File: src/rtl/serial_addsub_ctrl.sv
// Bit-serial add/subtract sequencer: one full-adder cell time-shared over WIDTH cycles, LSB first.
// Start/busy/done handshake; result, cout and ovf hold until the next operation shifts in.
module serial_addsub_ctrl #(
    parameter int unsigned WIDTH = 4,
    parameter int unsigned CNT_W = 3
) (
    input  logic             clk,
    input  logic             rst,
    input  logic             start,
    input  logic             op,
    input  logic [WIDTH-1:0] a,
    input  logic [WIDTH-1:0] b,
    output logic             busy,
    output logic             done,
    output logic [WIDTH-1:0] result,
    output logic             cout,
    output logic             ovf
);

    typedef enum logic [1:0] {StIdle, StRun, StDone} state_e;

    state_e             state_q, state_d;
    logic [WIDTH-1:0]   sreg_a_q, sreg_a_d;
    logic [WIDTH-1:0]   sreg_b_q, sreg_b_d;
    logic [WIDTH-1:0]   result_q, result_d;
    logic [CNT_W-1:0]   count_q, count_d;
    logic               carry_q, carry_d;
    logic               cmsb_q, cmsb_d;
    logic               cout_q, cout_d;
    logic               ovf_q, ovf_d;
    logic               busy_q, busy_d;
    logic               done_q, done_d;

    logic s_bit, c_bit;

    assign s_bit = sreg_a_q[0] ^ sreg_b_q[0] ^ carry_q;
    assign c_bit = (sreg_a_q[0] & sreg_b_q[0]) | (sreg_a_q[0] & carry_q) |
                   (sreg_b_q[0] & carry_q);

    always_comb begin
        state_d  = state_q;
        sreg_a_d = sreg_a_q;
        sreg_b_d = sreg_b_q;
        result_d = result_q;
        count_d  = count_q;
        carry_d  = carry_q;
        cmsb_d   = cmsb_q;
        cout_d   = cout_q;
        ovf_d    = ovf_q;

        unique case (state_q)
            StIdle, StDone: begin
                if (start) begin
                    // Subtract as A + ~B + 1: invert B and seed the carry with op.
                    sreg_a_d = a;
                    sreg_b_d = b ^ {WIDTH{op}};
                    carry_d  = op;
                    count_d  = '0;
                    state_d  = StRun;
                end else begin
                    state_d = StIdle;
                end
            end
            StRun: begin
                result_d = {s_bit, result_q[WIDTH-1:1]};
                sreg_a_d = {1'b0, sreg_a_q[WIDTH-1:1]};
                sreg_b_d = {1'b0, sreg_b_q[WIDTH-1:1]};
                carry_d  = c_bit;
                count_d  = count_q + 1'b1;
                if (count_q == CNT_W'(WIDTH - 2)) begin
                    cmsb_d = c_bit;
                end
                if (count_q == CNT_W'(WIDTH - 1)) begin
                    cout_d  = c_bit;
                    ovf_d   = cmsb_q ^ c_bit;
                    state_d = StDone;
                end
            end
            default: state_d = StIdle;
        endcase

        busy_d = (state_d == StRun);
        done_d = (state_d == StDone);
    end

    always_ff @(posedge clk) begin
        if (rst) begin
            state_q  <= StIdle;
            sreg_a_q <= '0;
            sreg_b_q <= '0;
            result_q <= '0;
            count_q  <= '0;
            carry_q  <= 1'b0;
            cmsb_q   <= 1'b0;
            cout_q   <= 1'b0;
            ovf_q    <= 1'b0;
            busy_q   <= 1'b0;
            done_q   <= 1'b0;
        end else begin
            state_q  <= state_d;
            sreg_a_q <= sreg_a_d;
            sreg_b_q <= sreg_b_d;
            result_q <= result_d;
            count_q  <= count_d;
            carry_q  <= carry_d;
            cmsb_q   <= cmsb_d;
            cout_q   <= cout_d;
            ovf_q    <= ovf_d;
            busy_q   <= busy_d;
            done_q   <= done_d;
        end
    end

    assign busy   = busy_q;
    assign done   = done_q;
    assign result = result_q;
    assign cout   = cout_q;
    assign ovf    = ovf_q;

endmodule

File: config.mk
export PLATFORM = asap7
export DESIGN_NAME = serial_addsub_ctrl
export DESIGN_NICKNAME = d
export VERILOG_FILES = /design/src/rtl/serial_addsub_ctrl.sv
export SDC_FILE = /design/constraint.sdc
export NUM_CORES = 1
export LEC_CHECK = 0
export BUFFER_PORTS_ARGS = -buffer_cell BUFx3_ASAP7_75t_R
export CAP_MARGIN = 25
export CORE_AREA = 3 3 8.7 8.9
export CORNER = TC
export DETAILED_ROUTE_END_ITERATION = 12
export DIE_AREA = 0 0 11.7 11.9
export PLACE_DENSITY = 0.79
export SYNTH_ARGS = -nofsm -noshare
export SYNTH_HDL_FRONTEND = slang
export SYNTH_SLANG_ARGS = --single-unit
File: constraint.sdc
# times in ps, capacitances in fF
create_clock -name clk -period 190 [get_ports clk]
set_input_delay 57 -clock clk [delete_from_list [all_inputs] [get_ports clk]]
set_output_delay 57 -clock clk [all_outputs]
set_load 5 [all_outputs]
==> metrics.cfg, run 1 <==
[synthesis]
synth_nets=123
syn_inst=110
ys_top_cells_by_area=DFFHQNx1, OA21x2, NOR2x1
synth_area_um2=14.90
yosys_warnings=1
synth_largest_area_cell=DFFHQNx1
synthDistinctLibCells=28
synth_top_area_share=0.4110
ys_ff_latch=21
syn_avg_cell_area_um2=0.1355
yosysSeqAreaShare=0.4110

[clock_network]
holdBufCountCts=0
clockBufferDepth=2
cts-root-buf=BUFx2
clk_pin_slew_ps=39
cts_tree=built
clock_latency_ps=48
cts_buffers=3
clock-sinks=21
h-tree-depth=1

[sta]
tightestPinTransition_ps=58.55
setup_ws_ps=-35.53
timing.fmax_mhz=4434
rsz0062_at_grt=true
slew_headroom=0.8170
drv_slew=0
finalCriticalPeriod_ps=225.5
hold_viol=0
finClkSkew_ps=4.843
period_share=1.187
setup_violations=28

[global_routing]
grt_pass1_wl_um=518
grt_pass1_vias=1154
grtUsageTotal=0.02887
grt_overflow=0
grt_max_degree=13

[power_and_ir_drop]
p_leak_uw=0.02345
power.density_nw_per_um2=14370
ir_drop_uv=10410
power.total_uw=316.1

[worst_setup_path]
arrival_ps=169
critical_path_class=flip-flop to output port
r2r_end=sreg_a_q[3]
end_kind=output port
rr_startpoint=busy
critPathMaxFanout=3
rrSetupSlack_ps=-33
cp.required_ps=133
r2r_cells=6
cp-start-kind=flip-flop

[route]
routedWlPerCell_um=1.654
dr_total_vias=1162
ant_nets=0
via_per_inst=5.668
first_pass_iters=2
drt_wl_total_um=339
first_iter_violations=15
drc_errors=0

[placement]
place.gp.congestion=0.4581
post-place-cells=189
io_buffers=19
placement.cell_area_um2=19.49
dp_hpwl_um=252.6

[worst_hold_path]
hold_path_depth=3
min_from=rst
hold_path_class=input pin to flip-flop
min_to=cmsb_q

[floorplan]
die_w_um=11.70
design.portCount=20
die_area_um2=139.2
core_um2=30.62
initial_core_util=0.4867
rows=20
die_y_um=11.90

[layout]
layout.nets=179
fin_area_um2=22.00
nFillCells=144
final_layout_size_suffix_gt1_frac=0.5939
num_antenna_cells=0
syn2layout_area_growth_pct=47.65
final_cell_count_no_fill=205

[status]
violations=setup timing
status=complete, but fails checks

[flow_run]
cap_viol_max_count=0

cells in the mapped netlist:
library cell  instances
AO32x2                1
XNOR2x2               4
INVx1                18
XOR2x2                1
BUFx2                 1
OR3x1                 3
AOI211x1              1
BUFx6f                1
DFFHQNx1             21
AND4x1                2
AND3x1                1
OAI22x1               5
NAND2x1               2
BUFx12f               1
NAND2x2               1
OA21x2               12
FAx1                  1
AND2x4                3
AND2x2                2
OA211x2               4
NOR2x1               10
AO21x1                5
INVx3                 2
OR5x1                 1
AO32x1                4
OR4x1                 1
BUFx3                 1
INVx2                 1
stage by stage:
step	setup TNS [ps]	setup WS, ps	utilization	hold WS, ps
floorplan	-152.2	-16.00	-	52.69
global placement	-170.9	-16.47	0.6367	62.69
detailed placement	-166.7	-15.89	0.6367	63.04
CTS	-395.4	-34.26	0.6990	28.45
global route	-615.2	-43.27	0.7186	26.38
finish	-453.6	-35.53	0.7186	28.36
cell families (layout without fill, tap and decap cells):
logic type,Yosys count,in the layout,synth area share
compound gates,32,32,0.2436
simple gates,26,26,0.1732
buf+inv,25,80,0.1047
flops,21,21,0.4110
xor+xnor,5,5,0.05382
fa+ha+maj,1,1,0.01370
worst max-delay path by stage:
stage	start	to	slack (ps)	cells past startpoint
5_1_grt	done	done	-43	3
2_1_floorplan	busy	sreg_b_q[3]	-16	6
6_report	busy	busy	-36	3
4_1_cts	done	done	-34	3
3_3_place_gp	busy	sreg_b_q[3]	-16	5
3_5_place_dp	busy	sreg_a_q[3]	-16	5
registers in the layout, summed over array words and instances (netlist names), 3 cells and up:
| register | cells |
|---|---|
| count_q | 3 |
| result | 4 |
| sreg_b_q | 4 |
| sreg_a_q | 4 |
layout by cell type, fill, tap and decap left out:
cell,netlist,layout
BUFx3,1,44
DFFHQNx1,21,21
INVx1,18,15
OA21x2,12,12
BUFx6f,1,9
NOR2x1,10,6
AO21x1,5,5
OAI22x1,5,5
INVx2,1,4
AND2x4,3,4
AO32x1,4,4
XNOR2x2,4,4
NOR2x2,0,4
OA211x2,4,4
OR3x1,3,3
BUFx2,1,3
INVx3,2,2
NAND2x2,1,2
AND4x1,2,2
BUFx12f,1,2
OR5x1,1,1
XOR2x2,1,1
AND2x2,2,1
AND3x1,1,1
NAND2x1,2,1
AO32x2,1,1
OR4x1,1,1
AOI211x1,1,1
FAx1,1,1
BUFx10,0,1
per-layer routing:
metal  vias to the layer above  global-route usage  wire (um)
M4                          11             0.01745         38
M3                          52             0.06298        174
M2                         622             0.04957        108
M7                           -                   0          0
M1                         477                   -          -
M6                           0                   0          0
M5                           0            0.009974         19
report_power, final:
part	internal (uW)	total, uW	switching [uW]
registers	140	145	5.07
clock network	38.4	80.2	41.8
logic	51.1	90.8	39.7
total	229	316	86.6
area by class of cell:
| type | count | area, um2 | area share |
|---|---|---|---|
| well taps | 40 | 1.166 | 0.05302 |
| inverters | 21 | 1.035 | 0.04705 |
| clock buffers | 4 | 0.4228 | 0.01922 |
| flip-flops and latches | 21 | 6.124 | 0.2783 |
| multi-input cells | 64 | 7.567 | 0.3439 |
| repair buffers | 55 | 5.686 | 0.2584 |
timing repair:
action,4_1_cts,5_1_grt
pin swaps,9,7
setup buffers,10,3
endpoints found under the setup margin,27,29
gates resized for setup,15,9
worst max-delay path, cell delays in order (launching register included):
cell and delay (ps):
DFFHQNx1 68, INVx3 16, BUFx6f 20, BUFx12f 17
No activity file was read; power rests on OpenSTA's default activity.
==> inputs of run 2 (changes only) <==
--- a/config.mk
+++ b/config.mk
@@ -11,7 +11,9 @@
 export CORNER = TC
 export DETAILED_ROUTE_END_ITERATION = 12
 export DIE_AREA = 0 0 11.7 11.9
+export MAX_ROUTING_LAYER = M5
 export PLACE_DENSITY = 0.79
+export REMOVE_ABC_BUFFERS = 1
 export SYNTH_ARGS = -nofsm -noshare
 export SYNTH_HDL_FRONTEND = slang
 export SYNTH_SLANG_ARGS = --single-unit
==> metrics.cfg, run 2 (same netlist as run 1, synthesis figures left out) <==
[sta]
slew_headroom=0.7946  ; -0.02245
rsz0062_at_grt=true
tightestPinTransition_ps=65.73  ; +7.184 ps
finClkSkew_ps=4.177  ; -0.6662 ps
drv_slew=0  ; unchanged
setup_ws_ps=-31.11  ; +4.415 ps
timing.fmax_mhz=4523  ; +2.0%
setup_violations=25  ; -11%
hold_viol=0  ; unchanged
finalCriticalPeriod_ps=221.1  ; -4.415 ps
holdWs_ps=31.10  ; +2.736 ps
period_share=1.164  ; -0.02324

[worst_setup_path]
path_delay_family=flip-flops
end_kind=output port
critPathMaxFanout=2  ; -1
r2r_end=sreg_a_q[3]
cp_cell_sequence=INVx3 > BUFx6f > BUFx12f
rrSetupSlack_ps=-26  ; +7 ps
slowest_stage=DFFHQNx1
arrival_ps=164  ; -4 ps
r2r_cells=6  ; unchanged
cp-start-kind=flip-flop
cp_slowest_stage_delay_ps=68  ; about the same
path_buf_inv=3  ; unchanged
cp.required_ps=133  ; about the same
critical_path_class=flip-flop to output port
rr_startpoint=busy

[worst_hold_path]
hold_path_class=input pin to flip-flop
min_from=rst
min_to=done
hold_path_depth=3  ; unchanged

[layout]
layout_common_cells=BUFx3, DFFHQNx1, INVx1
layout_commonest_cell=BUFx3
final_layout_size_suffix_gt1_frac=0.5890  ; -0.004982
layout.nets=177  ; -1.1%
syn2layout_area_growth_pct=45.11
num_antenna_cells=0  ; unchanged
nFillCells=141  ; -2.1%

[power_and_ir_drop]
p_seq_frac=0.494  ; +0.035
p_comb_frac=0.302  ; +0.015
p_sw_uw=82.50  ; -4.7%
power.density_nw_per_um2=13620  ; -5.2%
p_leak_uw=0.02281  ; -2.7%
sw_frac_of_total=0.2802  ; +0.006226
internal-power_uw=211.9  ; -7.7%
ir_drop_uv=9981  ; -4.1%
clkPwrFrac=0.204  ; -0.050

[clock_network]
clock-sinks=21  ; unchanged
cts_buffers=3  ; unchanged
clockBufferDepth=2  ; unchanged
clock_latency_ps=47  ; about the same
clk_pin_slew_ps=35  ; -4 ps
cts_tree=built
cts-root-buf=BUFx2
holdBufCountCts=0  ; unchanged
h-tree-depth=1  ; unchanged

[global_routing]
grt_max_degree=12  ; -1
grt_overflow=0  ; unchanged
gr-max-usage-layer=M3
grt_pass1_wl_um=505  ; -2.5%
grtUsagem3=0.05420  ; -0.008778
grtUsageTotal=0.03634  ; +0.007475
use_m2=0.05372  ; +0.004153
grtUsagem4=0.01516  ; -0.002289
grt_pass1_vias=1094  ; -5.2%

[route]
ant_nets=0  ; unchanged
drc_errors=0  ; unchanged
wl_m4_um=34  ; -11%
wl_m3_um=151  ; -13%
drt_wl_total_um=318  ; -6.2%
drt-m2-wl_um=113  ; +4.6%
first_iter_violations=15  ; unchanged
routedWlPerCell_um=1.567  ; -5.3%
first_pass_iters=2  ; unchanged
via_per_inst=5.547  ; -2.1%
dr_total_vias=1126  ; -3.1%

[floorplan]
design.portCount=20  ; unchanged
initial_core_util=0.4867  ; unchanged
core_um2=30.62  ; unchanged
die_y_um=11.90  ; unchanged
die_area_um2=139.2  ; unchanged
rows=20  ; unchanged
die_w_um=11.70  ; unchanged

[placement]
place.gp.congestion=0.4779  ; +4.3%
dp_slack_ps=-14.64  ; +1.247 ps
io_buffers=19  ; unchanged
dp_hpwl_um=250.6  ; -0.79%

[flow_run]
cap_viol_max_count=0  ; unchanged

[status]
status=complete, but fails checks
violations=setup timing

run 2: through the flow:
| stage | total power, uW | util | area (um2) | setup TNS, ps | instances |
|---|---|---|---|---|---|
| 6_report | 294.4 | 0.7062 | 21.62 | -370.0 | 203 |
| 3_3_place_gp | 223.1 | 0.6290 | 19.26 | -123.1 | 187 |
| 5_1_grt | 302.3 | 0.7062 | 21.62 | -531.8 | 203 |
| 4_1_cts | 291.0 | 0.6933 | 21.23 | -349.5 | 201 |
| 2_1_floorplan | 196.7 | - | 14.33 | -454.6 | 106 |
| 3_5_place_dp | 224.0 | 0.6290 | 19.26 | -160.7 | 187 |
run 2: power by group through the flow:
stage | clock [uW] | combinational [uW] | sequential, uW
after floorplan | 0 | 45.7 | 151
after global placement | 0 | 72.4 | 151
after detailed placement | 0 | 73.2 | 151
after CTS | 60.3 | 85.6 | 145
after global routing | 64.2 | 92.4 | 146
final | 60.2 | 88.9 | 145
run 2: worst max-delay path by stage:
stage          cells after the start           to  slack, ps  startpoint
6_report                           3         done        -31        done
5_1_grt                            3         busy        -37        busy
4_1_cts                            3         done        -31        done
2_1_floorplan                      4   count_q[2]        -49        done
3_3_place_gp                       5  sreg_a_q[3]        -12        busy
3_5_place_dp                       5  sreg_a_q[3]        -15        busy
run 2: per-layer routing:
layer / vias up / share of wire
M3: 60 / 0.47
M2: 583 / 0.36
M5: 0 / 0.060
M1: 473 / -
M4: 10 / 0.11
M6: 0 / 0
M7: - / 0
run 2: worst register-to-register path, stage by stage (launching register included):
cell and delay [ps]:
DFFHQNx1 66, BUFx3 29, AND2x4 20, AO21x1 28, BUFx6f 26, OAI22x1 18
AND2x4 21
run 2: area by class of cell:
type | count | area, um2 | share of cell area
Clock buffer | 4 | 0.2916 | 0.01349
Inverter | 21 | 1.050 | 0.04855
Multi-Input combinational cell | 64 | 7.509 | 0.3473
Sequential cell | 21 | 6.124 | 0.2832
Tap cell | 40 | 1.166 | 0.05394
Timing Repair Buffer | 53 | 5.482 | 0.2535
run 2: what timing repair did:
item | CTS | global route
cloned | 1 | 0
gates resized for setup | 19 | 7
setup buffers | 9 | 2
setup endpoints to repair | 25 | 27
pin swaps | 10 | 7
